## src/rtl/main_fsm_pkg.sv

```systemverilog
// Shared encodings for the multicycle control FSM: state codes, Op classes,
// operand/result select values and the control-word layout.
package main_fsm_pkg;

    localparam int unsigned STATE_W = 4;
    localparam int unsigned CNT_W   = 32;

    typedef enum logic [STATE_W-1:0] {
        S_FETCH    = 4'd0,
        S_DECODE   = 4'd1,
        S_MEMADR   = 4'd2,
        S_MEMRD    = 4'd3,
        S_MEMWB    = 4'd4,
        S_MEMWR    = 4'd5,
        S_EXECUTER = 4'd6,
        S_EXECUTEI = 4'd7,
        S_ALUWB    = 4'd8,
        S_BRANCH   = 4'd9,
        S_UNKNOWN  = 4'd10
    } state_t;

    localparam logic [1:0] OP_DP  = 2'b00;
    localparam logic [1:0] OP_MEM = 2'b01;
    localparam logic [1:0] OP_BR  = 2'b10;

    localparam logic [1:0] SRCB_REG  = 2'b00;
    localparam logic [1:0] SRCB_EXT  = 2'b01;
    localparam logic [1:0] SRCB_FOUR = 2'b10;

    localparam logic [1:0] RES_ALUOUT = 2'b00;
    localparam logic [1:0] RES_DATA   = 2'b01;
    localparam logic [1:0] RES_ALURES = 2'b10;

    // Moore control word decoded from the current state.
    typedef struct packed {
        logic       ir_write;
        logic       adr_src;
        logic       alu_src_a;
        logic [1:0] alu_src_b;
        logic [1:0] result_src;
        logic       alu_op;
        logic       next_pc;
        logic       reg_w;
        logic       mem_w;
        logic       branch;
        logic       retire;
    } ctrl_t;

endpackage

```

## src/rtl/flopr.sv

```systemverilog
// Resettable register with synchronous active-high reset to zero.
module flopr #(
    parameter int unsigned WIDTH = 8
) (
    input  logic             clk,
    input  logic             reset,
    input  logic [WIDTH-1:0] d,
    output logic [WIDTH-1:0] q
);

    always_ff @(posedge clk) begin
        if (reset) q <= '0;
        else       q <= d;
    end

endmodule

```

## src/rtl/main_fsm.sv

```systemverilog
// Multicycle processor main controller: Moore FSM driving datapath selects,
// plus a free-running retired-instruction counter.
module main_fsm
    import main_fsm_pkg::*;
(
    input  logic         clk,
    input  logic         reset,
    input  logic [1:0]   Op,
    input  logic [5:0]   Funct,
    output logic         IRWrite,
    output logic         AdrSrc,
    output logic         ALUSrcA,
    output logic [1:0]   ALUSrcB,
    output logic [1:0]   ResultSrc,
    output logic         ALUOp,
    output logic         NextPC,
    output logic         RegW,
    output logic         MemW,
    output logic         Branch,
    output logic         Retire,
    output logic [31:0]  InstrCount,
    output logic [3:0]   StateOut
);

    logic [STATE_W-1:0] state_q;
    logic [STATE_W-1:0] state_d;
    logic [CNT_W-1:0]   count_q;
    logic [CNT_W-1:0]   count_d;
    ctrl_t              ctrl;
    logic               unused_funct;

    assign unused_funct = ^Funct[4:1];

    flopr #(.WIDTH(STATE_W)) u_state_reg (
        .clk   (clk),
        .reset (reset),
        .d     (state_d),
        .q     (state_q)
    );

    // Next state and Moore outputs; Op/Funct only consulted in DECODE and MEMADR.
    always_comb begin
        state_d = S_FETCH;
        ctrl    = '0;
        case (state_q)
            S_FETCH: begin
                state_d         = S_DECODE;
                ctrl.ir_write   = 1'b1;
                ctrl.alu_src_a  = 1'b1;
                ctrl.alu_src_b  = SRCB_FOUR;
                ctrl.result_src = RES_ALURES;
                ctrl.next_pc    = 1'b1;
            end
            S_DECODE: begin
                ctrl.alu_src_a  = 1'b1;
                ctrl.alu_src_b  = SRCB_FOUR;
                ctrl.result_src = RES_ALURES;
                case (Op)
                    OP_MEM:  state_d = S_MEMADR;
                    OP_DP:   state_d = Funct[5] ? S_EXECUTEI : S_EXECUTER;
                    OP_BR:   state_d = S_BRANCH;
                    default: state_d = S_UNKNOWN;
                endcase
            end
            S_MEMADR: begin
                state_d        = Funct[0] ? S_MEMRD : S_MEMWR;
                ctrl.alu_src_b = SRCB_EXT;
            end
            S_MEMRD: begin
                state_d      = S_MEMWB;
                ctrl.adr_src = 1'b1;
            end
            S_MEMWB: begin
                ctrl.result_src = RES_DATA;
                ctrl.reg_w      = 1'b1;
                ctrl.retire     = 1'b1;
            end
            S_MEMWR: begin
                ctrl.adr_src = 1'b1;
                ctrl.mem_w   = 1'b1;
                ctrl.retire  = 1'b1;
            end
            S_EXECUTER: begin
                state_d        = S_ALUWB;
                ctrl.alu_src_b = SRCB_REG;
                ctrl.alu_op    = 1'b1;
            end
            S_EXECUTEI: begin
                state_d        = S_ALUWB;
                ctrl.alu_src_b = SRCB_EXT;
                ctrl.alu_op    = 1'b1;
            end
            S_ALUWB: begin
                ctrl.result_src = RES_ALUOUT;
                ctrl.reg_w      = 1'b1;
                ctrl.retire     = 1'b1;
            end
            S_BRANCH: begin
                ctrl.alu_src_b  = SRCB_EXT;
                ctrl.result_src = RES_ALURES;
                ctrl.branch     = 1'b1;
                ctrl.retire     = 1'b1;
            end
            S_UNKNOWN: begin
                ctrl.retire = 1'b1;
            end
            default: begin
                state_d = S_FETCH;
            end
        endcase
        count_d = count_q + CNT_W'(ctrl.retire);
    end

    // Retired-instruction counter; wraps silently.
    always_ff @(posedge clk) begin
        if (reset) count_q <= '0;
        else       count_q <= count_d;
    end

    assign IRWrite    = ctrl.ir_write;
    assign AdrSrc     = ctrl.adr_src;
    assign ALUSrcA    = ctrl.alu_src_a;
    assign ALUSrcB    = ctrl.alu_src_b;
    assign ResultSrc  = ctrl.result_src;
    assign ALUOp      = ctrl.alu_op;
    assign NextPC     = ctrl.next_pc;
    assign RegW       = ctrl.reg_w;
    assign MemW       = ctrl.mem_w;
    assign Branch     = ctrl.branch;
    assign Retire     = ctrl.retire;
    assign InstrCount = count_q;
    assign StateOut   = state_q;

endmodule
```

## config.mk

```make
export PLATFORM = ihp-sg13g2
export DESIGN_NAME = main_fsm
export DESIGN_NICKNAME = d
export VERILOG_FILES = /design/src/rtl/main_fsm_pkg.sv /design/src/rtl/flopr.sv /design/src/rtl/main_fsm.sv
export SDC_FILE = /design/constraint.sdc
export NUM_CORES = 1
export LEC_CHECK = 0
export BUFFER_PORTS_ARGS = -buffer_cell sg13g2_buf_2
export CORE_MARGIN = 20
export CORE_UTILIZATION = 54
export CTS_CLUSTER_DIAMETER = 80
export DETAILED_ROUTE_END_ITERATION = 8
export GPL_ROUTABILITY_DRIVEN = 0
export GPL_TIMING_DRIVEN = 0
export PLACE_DENSITY = 0.82
export SKIP_LAST_GASP = 1
export SYNTH_ARGS = -nofsm -noshare
export SYNTH_HDL_FRONTEND = slang
export SYNTH_SLANG_ARGS = --single-unit
```

## constraint.sdc

```tcl
create_clock -name clk -period 1.3 [get_ports clk]
set_input_delay 0.065 -clock clk [delete_from_list [all_inputs] [get_ports clk]]
set_output_delay 0.065 -clock clk [all_outputs]
set_load 0.02 [all_outputs]
```

## ihp-sg13g2_excerpts/config.mk

```make
# Some lines of ihp-sg13g2/config.mk
# The design's config.mk overrides what is set with ?=.
export DONT_USE_CELLS += \
sg13g2_lgcp_1 \
sg13g2_sighold \
sg13g2_slgcp_1 \
sg13g2_dfrbp_2
export IO_PLACER_V ?= Metal2
export IO_PLACER_H ?= Metal3
export CORE_MARGIN ?= 17.5
export PLACE_DENSITY ?= 0.65
export MIN_ROUTING_LAYER    ?= Metal2
export MAX_ROUTING_LAYER    ?= Metal5
```

## ihp-sg13g2_excerpts/tech.lef

```lef
# Some lines of ihp-sg13g2/lef/sg13g2_tech.lef
LAYER Metal2
  TYPE ROUTING ;
  DIRECTION VERTICAL ;
  PITCH 0.48 ;
  WIDTH 0.20 ;
END Metal2
LAYER Metal3
  TYPE ROUTING ;
  DIRECTION HORIZONTAL ;
  PITCH 0.42 ;
  WIDTH 0.20 ;
END Metal3
LAYER Metal4
  TYPE ROUTING ;
  DIRECTION VERTICAL ;
  PITCH 0.48 ;
  WIDTH 0.20 ;
END Metal4
LAYER Metal5
  TYPE ROUTING ;
  DIRECTION HORIZONTAL ;
  PITCH 0.42 ;
  WIDTH 0.20 ;
END Metal5
# Some lines of ihp-sg13g2/lef/sg13g2_stdcell.lef
SITE CoreSite
  CLASS CORE ;
  SIZE 0.48 BY 3.78 ;
END CoreSite
```

## ihp-sg13g2_excerpts/setRC.tcl

```tcl
# Some lines of ihp-sg13g2/setRC.tcl
# kohm/um and pF/um, for estimates until the routed wires are extracted.
set_layer_rc -layer Metal2 -resistance 2.53519E-03 -capacitance 1.69121E-04
set_layer_rc -layer Metal3 -resistance 1.54329E-03 -capacitance 1.82832E-04
set_layer_rc -layer Metal4 -resistance 6.31424E-04 -capacitance 1.66454E-04
set_layer_rc -layer Metal5 -resistance 6.84051E-04 -capacitance 8.57431E-05
set_wire_rc -signal -resistance 2.07259E-03 -capacitance 1.73072E-04
set_wire_rc -clock -resistance 2.48603E-03 -capacitance 1.44812E-04
```

## ihp-sg13g2_excerpts/cells.lib

```liberty
/* Parts of the Liberty data used for synthesis and timing (excerpt, values as in the source).
   Cells: for some kinds of gate, the type with the most total area after synthesis (run 1). Some
   cells of the worst setup path after layout (run 1) are included. Delay tables are given for some
   arcs of that path, cut to the rows and columns near its slews and loads. Everything else is left
   out. */
/* ihp-sg13g2/lib/sg13g2_stdcell_typ_1p20V_25C.lib */
library (sg13g2_stdcell_typ_1p20V_25C) {
  delay_model : table_lookup;
  capacitive_load_unit (1,pf);
  leakage_power_unit : "1pW";
  time_unit : "1ns";
  voltage_unit : "1V";
  nom_temperature : 25;
  nom_voltage : 1.2;
  operating_conditions (sg13g2_stdcell_typ_1p20V_25C) {
    process : 1;
    temperature : 25;
    voltage : 1.2;
  }
  lu_table_template (TIMING_DELAY_7x7ds1) {
    variable_1 : input_net_transition;
    variable_2 : total_output_net_capacitance;
  }
  cell (sg13g2_a21oi_1) {
    area : 9.072;
    pin (Y) {
      direction : "output";
      function : "!((A1*A2)+B1)";
      max_capacitance : 0.3;
      timing () {
        related_pin : "A1";
        timing_sense : negative_unate;
        timing_type : combinational;
        cell_fall (TIMING_DELAY_7x7ds1) {
          index_1 ("0.0966, 0.174");
          index_2 ("0.001, 0.0234");
          values ( \
            "0.0686326, 0.176287", \
            "0.0868663, 0.213236" \
          );
        }
      }
    }
    pin (A1) {
      direction : "input";
      capacitance : 0.00301392;
    }
    pin (A2) {
      direction : "input";
      capacitance : 0.00304949;
    }
    pin (B1) {
      direction : "input";
      capacitance : 0.00287829;
    }
  }
  cell (sg13g2_and4_2) {
    area : 16.3296;
    pin (X) {
      direction : "output";
      function : "(A*B*C*D)";
      max_capacitance : 0.6;
      timing () {
        related_pin : "B";
        timing_sense : positive_unate;
        timing_type : combinational;
        cell_rise (TIMING_DELAY_7x7ds1) {
          index_1 ("0.0186, 0.0966");
          index_2 ("0.001, 0.0468");
          values ( \
            "0.155848, 0.25536", \
            "0.186775, 0.286222" \
          );
        }
      }
    }
    pin (A) {
      direction : "input";
      capacitance : 0.00237367;
    }
    pin (B) {
      direction : "input";
      capacitance : 0.00249258;
    }
    pin (C) {
      direction : "input";
      capacitance : 0.00249039;
    }
    pin (D) {
      direction : "input";
      capacitance : 0.0024971;
    }
  }
  cell (sg13g2_buf_4) {
    area : 14.5152;
    pin (X) {
      direction : "output";
      function : "A";
      max_capacitance : 1.2;
      timing () {
        related_pin : "A";
        timing_sense : positive_unate;
        timing_type : combinational;
        cell_fall (TIMING_DELAY_7x7ds1) {
          index_1 ("0.0966, 0.174");
          index_2 ("0.001, 0.0936");
          values ( \
            "0.0998451, 0.165055", \
            "0.124525, 0.191821" \
          );
        }
      }
    }
    pin (A) {
      direction : "input";
      capacitance : 0.00370215;
    }
  }
  cell (sg13g2_dfrbpq_1) {
    area : 48.9888;
    cell_leakage_power : 510.516;
    pin (Q) {
      direction : "output";
      function : "IQ";
      max_capacitance : 0.3;
    }
    pin (CLK) {
      direction : "input";
      capacitance : 0.00276968;
    }
    pin (D) {
      direction : "input";
      capacitance : 0.00141962;
    }
    pin (RESET_B) {
      direction : "input";
      capacitance : 0.00508666;
    }
    ff (IQ,IQN) {
      clear : "RESET_B'";
      clocked_on : "CLK";
      next_state : "D";
    }
  }
  cell (sg13g2_nor2_1) {
    area : 7.2576;
    cell_leakage_power : 82.9235;
    pin (Y) {
      direction : "output";
      function : "!(A+B)";
      max_capacitance : 0.3;
    }
    pin (A) {
      direction : "input";
      capacitance : 0.00304068;
    }
    pin (B) {
      direction : "input";
      capacitance : 0.00291906;
    }
  }
  cell (sg13g2_o21ai_1) {
    area : 9.072;
    pin (Y) {
      direction : "output";
      function : "!((A1+A2)*B1)";
      max_capacitance : 0.3;
      timing () {
        related_pin : "A2";
        timing_sense : negative_unate;
        timing_type : combinational;
        cell_rise (TIMING_DELAY_7x7ds1) {
          index_1 ("0.0186, 0.0966");
          index_2 ("0.001, 0.0234, 0.039");
          values ( \
            "0.0584838, 0.216364, 0.323736", \
            "0.0878974, 0.251992, 0.359716" \
          );
        }
      }
    }
    pin (A1) {
      direction : "input";
      capacitance : 0.00337155;
    }
    pin (A2) {
      direction : "input";
      capacitance : 0.0033406;
    }
    pin (B1) {
      direction : "input";
      capacitance : 0.00320963;
    }
  }
  cell (sg13g2_or4_1) {
    area : 14.5152;
    pin (X) {
      direction : "output";
      function : "(A+B+C+D)";
      max_capacitance : 0.3;
      timing () {
        related_pin : "A";
        timing_sense : positive_unate;
        timing_type : combinational;
        cell_fall (TIMING_DELAY_7x7ds1) {
          index_1 ("0.0186, 0.0966");
          index_2 ("0.001, 0.0234");
          values ( \
            "0.186325, 0.273292", \
            "0.21251, 0.299456" \
          );
        }
      }
    }
    pin (A) {
      direction : "input";
      capacitance : 0.00258785;
    }
    pin (B) {
      direction : "input";
      capacitance : 0.00249715;
    }
    pin (C) {
      direction : "input";
      capacitance : 0.00246439;
    }
    pin (D) {
      direction : "input";
      capacitance : 0.00238229;
    }
  }
  cell (sg13g2_xnor2_1) {
    area : 14.5152;
    cell_leakage_power : 194.767;
    pin (Y) {
      direction : "output";
      function : "!(A^B)";
      max_capacitance : 0.3;
    }
    pin (A) {
      direction : "input";
      capacitance : 0.00562179;
    }
    pin (B) {
      direction : "input";
      capacitance : 0.00508831;
    }
  }
}
```

After elaboration in Yosys (flattened, before gate mapping)
Index checks and enable logic that the tools add are counted.
Storage, ports and cells
  output and inout bits: 49
  input bits: 10
  register bits: 36
  logic and storage cells: 38
Operators by class
  muxes and demuxes: 14
  reduce and logical (&&, ||, !) cells: 9
  equal/unequal tests: 12
  add/subtract/negate cells: 1
Operators with widths (count)
  adder 32 x 1 -> 32 bit: 1
  one-hot mux 4 bit (5 select lines): 1
  equality test 4 x 3 -> 1 bit (second input constant): 4
  equality test 4 bit (second input constant): 3
  one-hot mux 4 bit (3 select lines): 1
  2-to-1 mux 1 bit: 9
  equality test 4 x 2 -> 1 bit (second input constant): 2
  one-hot mux 2 bit (2 select lines): 2
  OR reduction 2 bit: 4
  OR reduction 3 bit: 2
  OR reduction 5 bit: 1
  equality test 4 x 1 -> 1 bit (second input constant): 1
  zero test 4 bit: 1
  2-to-1 mux 3 bit: 1
  equality test 2 x 1 -> 1 bit (second input constant): 1
  equality test 2 bit (second input constant): 1
  zero test 2 bit: 1

Depth between registers and ports, before layout
Gate-level depths: netlist (run 1).
  depth in word-level cells: 4
  mapped depth: 8
  depth with buffers taken out: 5

Cells and area by module
From an unflattened synthesis (run 1), not the netlist that was laid out.
Second synthesis, totals
  cells, all modules: 237
  area total of the unflattened synthesis: 3668.6 um2
Modules (own cells, without submodules)
  main_fsm: sequential area each 1567.6 um2, cells an instance 228, instances 1, area each 3429.1 um2
  flopr: sequential area each 196.0 um2, cells an instance 9, instances 1, area each 239.5 um2

Least setup slack after synthesis (run 1)
OpenSTA, ideal clock, no wires.
  path kind: register to register
  from: reg count_q[6] (netlist: InstrCount[6])
  to: reg count_q[27] (netlist: InstrCount[27])
  clock period less this slack: 1.321 ns
  setup time: 0.126 ns
  arrival time: 1.195 ns
  buffers on the path: 1
  slack: -0.021 ns
  required time: 1.174 ns
  cell stages (with the launch flop): 7
  cells stage by stage: dfrbpq_1 -> and4_1 -> nand3_1 -> buf_4 -> nor4_2 -> a21o_1 -> a21oi_1
On the way
  cells in the longest elaborated chain, start to end: 1
Ends and longest elaborated chain
  start: declaration: line main_fsm.sv:27  | logic [CNT_W-1:0] count_q;
  start signal: assignment: line main_fsm.sv:117  | else count_q <= count_d;
  adder 32 x 1 -> 32 bit: line main_fsm.sv:111  | count_d = count_q + CNT_W'(ctrl.retire);
Every way passes these cells.
A chain may end at the register's enable or synchronous reset.

Worst setup path in the final report (run 1)
  from: reg count_q[10] (netlist: InstrCount[10])
  to: reg count_q[26] (netlist: InstrCount[26])
The elaborated chain is that of the path after synthesis.

Cells and area after synthesis (run 1), for the excerpt's cell types
Cells by type
  dfrbpq_1: count 36, total area 1763.6 um2
  xnor2_1: count 22, total area 319.3 um2
  nor2_1: count 33, total area 239.5 um2
  a21oi_1: count 13, total area 117.9 um2
  o21ai_1: count 9, total area 81.6 um2
  buf_4: count 3, total area 43.5 um2
  or4_1: count 1, total area 14.5 um2
  types not in the excerpt (24): count 117, total area 1115.7 um2
  all cells: count 234, total area 3695.8 um2

Cell delays on the worst setup path of the routed design (run 1)
With extracted wires. A load is pins plus wire; the timer also models wire resistance, so a delay can differ from the table's value at that load.
Start of the path
  path kind: register to register
  launch clock arrival: 0.2247 ns
Arcs
  dfrbpq_2: timing arc CLK to Q, transitions rise to rise, input wire delay 0.0000 ns, slew at the input 0.0427 ns, output load 0.0174 pF, cell delay 0.2048 ns, arrival at the output 0.4294 ns
  and4_2: timing arc B to X, transitions rise to rise, input wire delay 0.0001 ns, slew at the input 0.0480 ns, output load 0.0186 pF, cell delay 0.2056 ns, arrival at the output 0.6351 ns
  nand4_1: timing arc A to Y, transitions rise to fall, input wire delay 0.0003 ns, slew at the input 0.0702 ns, output load 0.0061 pF, cell delay 0.1164 ns, arrival at the output 0.7518 ns
  buf_4: timing arc A to X, transitions fall to fall, input wire delay 0.0001 ns, slew at the input 0.1066 ns, output load 0.0172 pF, cell delay 0.1145 ns, arrival at the output 0.8663 ns
  or4_1: timing arc A to X, transitions fall to fall, input wire delay 0.0002 ns, slew at the input 0.0304 ns, output load 0.0148 pF, cell delay 0.2439 ns, arrival at the output 1.1104 ns
  buf_2: timing arc A to X, transitions fall to fall, input wire delay 0.0002 ns, slew at the input 0.0803 ns, output load 0.0138 pF, cell delay 0.1072 ns, arrival at the output 1.2178 ns
  o21ai_1: timing arc A2 to Y, transitions fall to rise, input wire delay 0.0002 ns, slew at the input 0.0348 ns, output load 0.0102 pF, cell delay 0.1300 ns, arrival at the output 1.3480 ns
  a21oi_1: timing arc A1 to Y, transitions rise to fall, input wire delay 0.0002 ns, slew at the input 0.1342 ns, output load 0.0042 pF, cell delay 0.0941 ns, arrival at the output 1.4422 ns
End of the path
  arrival time: 1.4423 ns
  required time: 1.4011 ns
  slack: -0.0412 ns

==> results.md, run 1 <==
| Stage | Quantity | Value |
|:---|:---|:---|
| cells and area | Most common cell after layout, fill and taps aside | sg13g2_buf_2 |
| worst setup path | Max FO, Critical Path | 4 |
| global route | Initial antenna violation count | 0 |
| global route | Maximum number of pins on one net before global-route repair | 9 |
| clock network | Root Buffer | sg13g2_buf_4 |
| status | Status | finished with violations |
| die | Die extent in x | 123 um |
| global route | Sum of overflow across all layers after global routing | 0 |
| synth | Number of synthesis warnings | 1 |
| worst setup path | Crit path DAT | 1.44 ns |
| sta | Post-layout worst setup margin | -0.0412 ns |
| sta | Slew HR | 84.1% |
| cells and area | Diode insertion count for antenna repair | 0 |
| sta | Transition at the pin with the smallest max-transition slack | 0.399 ns |
| routing | DRC errors left | 0 |
| synth | Synth Register Bits | 36 |
| clock network | Clock transition at path regs | 0.04 ns |
| sta | Setup tns final | -0.109 ns |
| clock network | Worst skew pair latency | 0.23 ns |
| global route | Vias in the first global route | 1941 |
| global route | Overall fraction of global-route tracks in use | 7.33% |
| hold path | Class of the tightest hold or removal check | input port to register |
| die | Area of the die | 0.0151 mm^2 |
| sta | Fin. max-slew vios | 0 |
| synth | Number of library cell types mapped by synthesis | 31 |
| synth | Flip-flop cell with the highest count after synthesis | sg13g2_dfrbpq_1 |
| cells and area | FILL cells | 257 |
| die | Vertical die dimension | 123 um |
| global route | Global-route wire length before repair | 12500 um |
| cells and area | Final design area excluding fillers | 0.00528 mm^2 |
| routing | Post-route antenna net violation count | 0 |
| routing | Routed length on Metal4 | 337 um |
| synth | Mapped Avg Cell Area | 15.8 um^2 |
| synth | Post-synthesis instance area | 0.00370 mm^2 |
| cells and area | Relative area change from synthesis to final layout | 42.8% |
| die | Number of rows in the core area | 21 |
| clock network | Total CTS buffers | 9 |
| die | Area of the placeable core | 0.00655 mm^2 |
| clock network | TritonCTS clock tree | done |
| worst setup path | Endpoint kind of the worst setup timing path | register |
| synth | Count of mapped cells out of synthesis | 234 |
| synth | Area share of the largest cell type after synthesis | 47.7% |
| sta | Setup clock skew after layout | 0.00564 ns |
| synth | Biggest area consumer among synthesized cells | sg13g2_dfrbpq_1 |
| worst setup path | Critical path required time | 1.40 ns |
| sta | Share of the cycle needed by the critical path after routing | 103% |
| routing | Count of vias placed by the detailed router | 2155 |
| sta | Number of max-fanout violations in the final report | 0 |
| placed design | Sum of net half-perimeters after detailed placement | 5660 um |
| cells and area | Fraction of final layout cells with drive strength greater than 1 | 29.6% |
| cells and area | Commonest cells after routing, fill and taps aside | 63 x sg13g2_buf_2, 43 x sg13g2_buf_1, 36 x sg13g2_tiehi |
| die | Total I/O pin count | 59 |
| synth | Leading cell types by total area after synthesis | sg13g2_dfrbpq_1 48%, sg13g2_xnor2_1 8.6%, sg13g2_nor2_1 6.5% |
| sta | Maximum frequency from static timing analysis | 746 MHz |
| clock network | Clock Path Buffers | 2 |
| placed design | Setup WS pre-CTS | -0.239 ns |
| routing | Iter 0 DRT Violations | 112 |
| die | Initial core utilization | 56.4% |
| sta | Worst hold margin | 0.0462 ns |
| routing | Pre-Repair DR Iteration Count | 4 |
| routing | Sum of Metal3 wire segment lengths after detailed routing | 3780 um |
| power and ir drop | IR drop worst, VDD | 0.00488 V |
| placed design | Cell Area, Placed | 0.00451 mm^2 |
| job | Total of max-cap violations | 0 |
| die | Total number of tap cells | 0 |
| clock network | Clock Sinks | 36 |
| sta | Final hold violation count | 0 |
| sta | Min Clock Period, post-route | 1.34 ns |
| routing | Detail-routed net length per standard cell | 23.3 um |
| routing | Wire length on Metal2 | 4910 um |
| routing | Total detailed-routing wirelength | 9030 um |
| clock network | CTS HTree Levels | 3 |
| worst setup path | Critical path class | register to register |
| power and ir drop | Total Power | 2380 uW |
| power and ir drop | Static leakage power | 0.116 uW |
| sta | RSZ-0062 raised after global routing | true |
| worst setup path | Worst Setup Start Kind | register |
| power and ir drop | Power Dens Cells | 452 mW/mm^2 |
| status | Violations in the final reports | setup timing |
| routing | Highest metal layer with signal wires | Metal4 |
| synth | Fraction of the yosys area taken by sequential cells | 47.7% |
| sta | Final setup viols | 4 |
| cells and area | Final net count | 393 |
| placed design | Port Buffer Count | 53 |
| routing | Vias per std cell | 5.55 |
==> where the power goes <==
group | total [uW] | switching, uW | internal [uW]
logic | 288 | 159 | 129
clock network | 567 | 278 | 289
registers | 1530 | 11.0 | 1520
total | 2380 | 448 | 1940
==> critical path, cell delays in order, from the launching register on <==
cell and delay [ns]:
sg13g2_dfrbpq_2 0.20, sg13g2_and4_2 0.21, sg13g2_nand4_1 0.12, sg13g2_buf_4 0.11, sg13g2_or4_1 0.24, sg13g2_buf_2 0.11
sg13g2_o21ai_1 0.13, sg13g2_a21oi_1 0.09
==> layout make-up <==
cell class	instances	area, um^2	area share, %
Multi-Input combinational cell	167	1810	34.4
Sequential cell	36	1790	33.9
Timing Repair Buffer	105	1010	19.2
Tie cell	36	261	4.95
Clock buffer	12	152	2.89
Buffer	13	143	2.72
Inverter	15	81.6	1.55
Clock inverter	4	21.8	0.413
==> synth_stat cells (4+ instances only) <==
master and instances:
sg13g2_a21o_1 4, sg13g2_a21oi_1 13, sg13g2_and2_1 6, sg13g2_and4_1 5, sg13g2_buf_1 11, sg13g2_dfrbpq_1 36
sg13g2_inv_1 15, sg13g2_nand2_1 13, sg13g2_nand3_1 8, sg13g2_nand3b_1 4, sg13g2_nand4_1 7, sg13g2_nor2_1 33
sg13g2_nor3_1 11, sg13g2_nor4_1 9, sg13g2_o21ai_1 9, sg13g2_xnor2_1 22
==> metal layers <==
layer / track usage, % / vias to the layer above
Metal5: 0 / -
Metal4: 0 / 0
Metal3: 10.8 / 75
Metal2: 19.6 / 988
Metal1: - / 1092
==> cell families (layout without fill, tap and decap cells) <==
kind of cell | after synthesis | after routing | synth area share, %
compound gates | 29 | 29 | 7.66
mux | 1 | 1 | 0.491
other cells | 1 | 36 | 0.196
buf+inv | 30 | 149 | 5.94
xor+xnor | 23 | 23 | 9.03
flops | 36 | 36 | 47.7
simple gates | 114 | 114 | 29.0
==> worst paths after layout <==
path	start	slack (ns)	to	depth (start not counted)
worst max-delay path	InstrCount[10]$_SDFF_PP0_	-0.04	InstrCount[26]$_SDFF_PP0_	7
worst min-delay path	Funct[0]	0.05	u_state_reg.q[1]$_SDFF_PP0_	3
worst max register to register	InstrCount[10]$_SDFF_PP0_	-0.04	InstrCount[26]$_SDFF_PP0_	7
worst min register to register	InstrCount[21]$_SDFF_PP0_	0.34	InstrCount[21]$_SDFF_PP0_	2
==> through the flow <==
step	utilization, %	instances
3_5_place_dp	68.8	332
2_1_floorplan	-	269
5_1_grt	80.5	388
4_1_cts	75.4	359
6_report	80.5	388
3_3_place_gp	67.7	322
==> flip-flops by register name, indices dropped and copies added, names as in the netlist <==
name,flops
InstrCount,32
u_state_reg.q,4
==> repair_timing <==
item | CTS | global route
pin swaps | 9 | 28
setup endpoints to repair | 32 | 33
setup buffers | 11 | 31
resized for setup | 26 | 24
hold buffers | 1 | 0
hold endpoints to repair | 1 | 0
Power figures use the tool's default switching activity.
==> run 2, diff against run 1 <==
- CORE_UTILIZATION: 54 -> 48
- PLACE_DENSITY: 0.82 -> 0.77
- clock period: 1.3 -> 1.2 ns (I/O delays scaled with it)
==> run 2 against run 1 <==
Effect of this change:
- the flow still finishes with violations (setup timing)
- critical path depth up 1
- sequential power up 8%
- register-to-register slack worse by 0.09 ns
- clock-buffer cell count unchanged
- non-clock buffer count down 2
- wire length up 0.74%
- die area up 8.3%
- power up 10%
- worst setup slack worse by 0.086 ns
- flip-flop and latch count unchanged
- fmax up 1.0%
- critical path type unchanged
- largest cell class unchanged
- largest power group unchanged
- highest routed layer unchanged
==> results.md, run 2 (same netlist as run 1, synthesis figures left out) <==
| Stage | Quantity | Value |
|:---|:---|:---|
| global route | Maximum number of pins on one net before global-route repair | 9 |
| clock network | Clock Sinks | 36 |
| cells and area | Fraction of final layout cells with drive strength greater than 1 | 33.9% |
| sta | Setup tns final | -0.920 ns |
| sta | Fin. max-slew vios | 0 |
| global route | Initial antenna violation count | 0 |
| sta | Maximum frequency from static timing analysis | 753 MHz |
| clock network | TritonCTS clock tree | done |
| clock network | Total CTS buffers | 9 |
| die | Total number of tap cells | 0 |
| routing | Total detailed-routing wirelength | 9100 um |
| power and ir drop | Total Power | 2630 uW |
| sta | Post-layout worst setup margin | -0.128 ns |
| routing | DRC errors left | 0 |
| routing | Pre-Repair DR Iteration Count | 4 |
| clock network | Clock transition at path regs | 0.05 ns |
| cells and area | Final net count | 391 |
| sta | RSZ-0062 raised after global routing | true |
| routing | Post-route antenna net violation count | 0 |
| placed design | Sum of net half-perimeters after detailed placement | 5780 um |
| die | Die extent in x | 128 um |
| routing | Detail-routed net length per standard cell | 23.6 um |
| die | Area of the placeable core | 0.00726 mm^2 |
| clock network | Worst skew pair latency | 0.22 ns |
| worst setup path | Crit path DAT | 1.42 ns |
| cells and area | Diode insertion count for antenna repair | 0 |
| clock network | CTS HTree Levels | 3 |
| cells and area | Most common cell after layout, fill and taps aside | sg13g2_buf_2 |
| cells and area | FILL cells | 321 |
| status | Status | finished with violations |
| sta | Final setup viols | 11 |
| sta | Slew HR | 92.7% |
| worst setup path | Maximum single-stage delay on the critical path | 0.23 ns |
| worst setup path | Worst path cell trace | and2_1 -> nand4_1 -> buf_2 -> buf_4 -> nor4_2 -> buf_8 -> nand3b_1 -> a21oi_1 |
| placed design | Placed cells | 332 |
| worst setup path | Endpoint kind of the worst setup timing path | register |
| global route | Overall fraction of global-route tracks in use | 7.23% |
| power and ir drop | Power Dens Cells | 481 mW/mm^2 |
| global route | Global-route wire length before repair | 13000 um |
| global route | Sum of overflow across all layers after global routing | 0 |
| clock network | Root Buffer | sg13g2_buf_4 |
| global route | Global routing Metal4 resource utilization | 0.205% |
| power and ir drop | Static leakage power | 0.151 uW |
| die | Number of rows in the core area | 22 |
| placed design | Port Buffer Count | 53 |
| worst setup path | Critical path required time | 1.29 ns |
| sta | Worst hold margin | 0.0437 ns |
| sta | Number of max-fanout violations in the final report | 0 |
| job | Total of max-cap violations | 0 |
| sta | Setup clock skew after layout | 0.00803 ns |
| sta | Transition at the pin with the smallest max-transition slack | 0.183 ns |
| sta | Min Clock Period, post-route | 1.33 ns |
| sta | Final hold violation count | 0 |
| routing | Count of vias placed by the detailed router | 2104 |
| routing | Iter 0 DRT Violations | 152 |
| die | Vertical die dimension | 128 um |
| cells and area | Commonest cells after routing, fill and taps aside | 60 x sg13g2_buf_2, 37 x sg13g2_buf_1, 36 x sg13g2_tiehi |
| sta | Share of the cycle needed by the critical path after routing | 111% |
| die | Total I/O pin count | 59 |
| worst setup path | Critical path class | register to register |
| die | Area of the die | 0.0163 mm^2 |
| status | Violations in the final reports | setup timing |
| clock network | Clock Path Buffers | 2 |
| cells and area | Core Util, Final | 75.2% |
| global route | Metal2 global-route usage | 19.4% |
| global route | Fraction of Metal3 tracks used by global routing | 10.5% |
| cells and area | Final std cells w/o fill | 386 |
| cells and area | Max reg flops | 32 |
| hold path | Class of the tightest hold or removal check | input port to register |
| worst setup path | Slowest stage cell, crit path | sg13g2_dfrbpq_1 |
| worst setup path | Max FO, Critical Path | 7 |
| die | Initial core utilization | 50.9% |
| routing | Vias per std cell | 5.45 |
| global route | Vias in the first global route | 2044 |
| power and ir drop | IR drop worst, VDD | 0.00388 V |
| worst setup path | Worst Setup Start Kind | register |
| global route | Layer with the highest usage after global routing | Metal2 |
| cells and area | Relative area change from synthesis to final layout | 47.9% |
## run 2: worst paths after layout
check / from / end / slack [ns] / cells after the start
max: InstrCount[16]$_SDFF_PP0_ / InstrCount[25]$_SDFF_PP0_ / -0.13 / 8
max reg2reg: InstrCount[16]$_SDFF_PP0_ / InstrCount[25]$_SDFF_PP0_ / -0.13 / 8
min: Funct[0] / u_state_reg.q[2]$_SDFF_PP0_ / 0.04 / 3
min reg2reg: InstrCount[21]$_SDFF_PP0_ / InstrCount[21]$_SDFF_PP0_ / 0.34 / 2
## run 2: worst max-delay path: cells and delay by family, from the launching register on
family,cells,cell delay [ns]
simple gates,4,0.53
compound gates,1,0.07
flops,1,0.23
buf+inv,3,0.35
## run 2: report_power, final
group	switching [uW]	internal [uW]	total, uW
sequential	12.5	1640	1660
clock	298	313	611
combinational	188	175	364
total	498	2130	2630
## run 2: cell type report
class | count | area (um^2) | area share [%]
multi-input cells | 167 | 1870 | 34.2
flip-flops and latches | 36 | 1790 | 32.8
clock buffers | 12 | 152 | 2.79
inverters | 15 | 85.3 | 1.56
clock inverters | 4 | 21.8 | 0.398
tie cells | 36 | 261 | 4.78
repair buffers | 103 | 1130 | 20.6
plain buffers | 13 | 160 | 2.92
## run 2: metrics by stage
stage	setup slack (ns)	instance area, um^2
finish	-0.128	5470
global route	-0.184	5470
CTS	-0.0274	5180
detailed placement	-0.288	4530
global placement	-0.208	4460
floorplan	-0.0730	3980
## run 2: what timing repair did
action                                  CTS  global route
hold buffers                              1             0
setup buffers                            26            13
hold endpoints to repair                  1             0
pin swaps                                18            24
gates resized for setup                  39            24
endpoints found under the setup margin   36            34
## run 2: routing by layer
layer / wire, um / part of all wire (%)
Metal2: 5190 / 57
Metal3: 3520 / 39
Metal4: 388 / 4.3
Metal5: 0 / 0
==> run 3, diff against run 2 <==
==> constraint.sdc (replaced) <==
create_clock -name clk -period 1.2 [get_ports clk]
set_input_delay 0.18 -clock clk [delete_from_list [all_inputs] [get_ports clk]]
set_output_delay 0.18 -clock clk [all_outputs]
set_load 0.02 [all_outputs]
==> run 3 against run 2 <==
Effect of this change:
- the flow still finishes with violations (setup timing)
- clock power grew 3%
- die area unchanged
- global-route usage is 0.17 points lower
- register-to-register slack gained 0.03 ns
- power up 5.4%
- clock-buffer cell count unchanged
- hold slack better by 0.054 ns
- sequential power hardly changed
- flip-flop and latch count is the same
- fmax grew 2.1%
- sequential share of layout area down 1.2 points
- critical path type unchanged
- largest cell class unchanged
==> results.md, run 3 (same netlist as run 1, synthesis figures left out) <==
| Stage | Quantity | Value |
|:---|:---|:---|
| routing | Pre-Repair DR Iteration Count | 4 |
| sta | Slew HR | 79.3% |
| routing | Vias per std cell | 5.53 |
| sta | Min Clock Period, post-route | 1.30 ns |
| worst setup path | Reg2reg setup slack | -0.10 ns |
| worst setup path | Endpoint kind of the worst setup timing path | register |
| power and ir drop | Static leakage power | 0.142 uW |
| power and ir drop | Switching Share | 19.9% |
| global route | Initial antenna violation count | 0 |
| die | Initial core utilization | 50.9% |
| die | Vertical die dimension | 128 um |
| sta | Maximum frequency from static timing analysis | 769 MHz |
| routing | DRC errors left | 0 |
| power and ir drop | Share of total power in sequential cells | 59.9% |
| worst setup path | Max FO, Critical Path | 5 |
| global route | Global-route wire length before repair | 12600 um |
| cells and area | Commonest cells after routing, fill and taps aside | 55 x sg13g2_buf_2, 43 x sg13g2_buf_1, 36 x sg13g2_tiehi |
| clock network | Root Buffer | sg13g2_buf_4 |
| job | Total of max-cap violations | 0 |
| placed design | Port Buffer Count | 53 |
| sta | Transition at the pin with the smallest max-transition slack | 0.519 ns |
| power and ir drop | IR drop worst, VDD | 0.00666 V |
| status | Violations in the final reports | setup timing |
| power and ir drop | Switching component of the power | 551 uW |
| worst setup path | Crit Reg-Reg Startpoint | InstrCount[11]$_SDFF_PP0_ |
| global route | Maximum number of pins on one net before global-route repair | 9 |
| routing | Count of vias placed by the detailed router | 2172 |
| cells and area | Fraction of final layout cells with drive strength greater than 1 | 33.3% |
| sta | Setup clock skew after layout | 0.00764 ns |
| worst setup path | Critical path class | register to register |
| die | Die extent in x | 128 um |
| power and ir drop | Power Dens Cells | 488 mW/mm^2 |
| worst setup path | Cells on worst reg2reg path | 6 |
| worst setup path | Reg-to-reg critical path endpoint | InstrCount[26]$_SDFF_PP0_ |
| cells and area | Final std cells w/o fill | 393 |
| clock network | Worst skew pair latency | 0.23 ns |
| die | Total I/O pin count | 59 |
| sta | Setup tns final | -1.14 ns |
| die | Total number of tap cells | 0 |
| clock network | CTS HTree Levels | 3 |
| routing | Detail-routed net length per standard cell | 25.0 um |
| clock network | TritonCTS clock tree | done |
| placed design | Placed cells | 332 |
| sta | Share of the cycle needed by the critical path after routing | 108% |
| global route | Metal2 global-route usage | 20.0% |
| placed design | Sum of net half-perimeters after detailed placement | 5690 um |
| clock network | Clock Path Buffers | 2 |
| die | Area of the die | 0.0163 mm^2 |
| die | Number of rows in the core area | 22 |
| clock network | Total CTS buffers | 9 |
| sta | Final setup viols | 24 |
| clock network | Clock transition at path regs | 0.05 ns |
| power and ir drop | Logic gate share of total power | 17.5% |
| worst setup path | Source of the critical timing path | InstrCount[11]$_SDFF_PP0_ |
| cells and area | Relative area change from synthesis to final layout | 53.7% |
| power and ir drop | Fraction of power consumed by the clock network | 22.6% |
| worst setup path | Crit path DAT | 1.39 ns |
| clock network | Clock Sinks | 36 |
| global route | Vias in the first global route | 1963 |
| global route | Global routing Metal4 resource utilization | 0% |
| worst setup path | Worst Setup Start Kind | register |
| sta | RSZ-0062 raised after global routing | true |
| hold path | Class of the tightest hold or removal check | input port to register |
| sta | Fin. max-slew vios | 0 |
| power and ir drop | Cell Int Power | 2220 uW |
| sta | Final hold violation count | 0 |
| status | Status | finished with violations |
| worst setup path | Crit path to | InstrCount[26]$_SDFF_PP0_ |
| cells and area | Most common cell after layout, fill and taps aside | sg13g2_buf_2 |
| routing | Iter 0 DRT Violations | 171 |
| sta | Post-layout worst setup margin | -0.100 ns |
| cells and area | Max reg flops | 32 |
| sta | Worst hold margin | 0.0981 ns |
| die | Area of the placeable core | 0.00726 mm^2 |
| global route | Layer with the highest usage after global routing | Metal2 |
| cells and area | Diode insertion count for antenna repair | 0 |
| cells and area | Final design area excluding fillers | 0.00568 mm^2 |
| clock network | Number of hold buffers added after CTS | 0 |
| sta | Number of max-fanout violations in the final report | 0 |
| worst setup path | Critical path required time | 1.29 ns |
| cells and area | Final net count | 398 |
| global route | Fraction of Metal3 tracks used by global routing | 9.55% |
| placed design | Cell Area, Placed | 0.00454 mm^2 |
| routing | Post-route antenna net violation count | 0 |
| global route | Overall fraction of global-route tracks in use | 7.06% |
| routing | Total detailed-routing wirelength | 9830 um |
| global route | Sum of overflow across all layers after global routing | 0 |
-- run 3: cell count changes in the layout (fill, tap and decap cells not counted), moves of 2 or more --
cell / delta
sg13g2_nor3_2: -2
sg13g2_inv_2: -2
sg13g2_buf_2: -5
sg13g2_buf_8: +7
sg13g2_inv_8: +2
sg13g2_buf_16: +2
sg13g2_buf_4: -2
sg13g2_nor3_1: +2
sg13g2_buf_1: +6
-- run 3: cell type report --
class	count	area, um^2
clock buffer	12	152
timing repair buffer	111	1260
inverter	15	107
tie	36	261
clock inverter	4	21.8
buffer	12	236
fill	303	1580
sequential	36	1790
multi-input combinational	167	1850
-- run 3: repair_timing --
action,4_1_cts,5_1_grt
resized for setup,47,36
setup buffers,22,27
pin swaps,21,29
endpoints found under the setup margin,43,37
-- run 3: power by group through the flow --
stage	clock network (uW)	registers, uW	logic [uW]
after floorplan	0	1680	147
after global placement	0	1670	235
after detailed placement	0	1670	248
after CTS	623	1660	337
after global routing	686	1660	515
final	627	1660	487
-- run 3: layer usage --
layer   wire (um)  share of wire (%)
Metal2       5880                 60
Metal4        338                3.4
Metal5          0                  0
Metal3       3620                 37
-- run 3: worst min-delay path by stage --
stage / from / to / slack [ns] / depth (start not counted)
3_5_place_dp: InstrCount[21]$_SDFF_PP0_ / InstrCount[21]$_SDFF_PP0_ / 0.32 / 2
2_1_floorplan: Op[1] / u_state_reg.q[3]$_SDFF_PP0_ / 0.29 / 2
6_report: reset / InstrCount[20]$_SDFF_PP0_ / 0.1 / 2
3_3_place_gp: InstrCount[26]$_SDFF_PP0_ / InstrCount[26]$_SDFF_PP0_ / 0.31 / 2
5_1_grt: reset / InstrCount[20]$_SDFF_PP0_ / 0.08 / 2
4_1_cts: reset / InstrCount[20]$_SDFF_PP0_ / 0.1 / 2
-- run 3: stage by stage --
step / power, uW / worst slack (ns) / util (%)
5_1_grt: 2860 / -0.166 / 78.2
3_3_place_gp: 1910 / -0.217 / 61.4
2_1_floorplan: 1830 / -0.0730 / -
4_1_cts: 2620 / -0.0476 / 71.4
6_report: 2770 / -0.100 / 78.2
3_5_place_dp: 1920 / -0.270 / 62.4
-- run 3: critical path, stage by stage, from the launching register on --
cell and delay (ns):
sg13g2_dfrbpq_2 0.22, sg13g2_and4_2 0.19, sg13g2_nand4_1 0.14, sg13g2_buf_4 0.13
sg13g2_or4_1 0.26, sg13g2_or3_1 0.16, sg13g2_a21oi_1 0.07
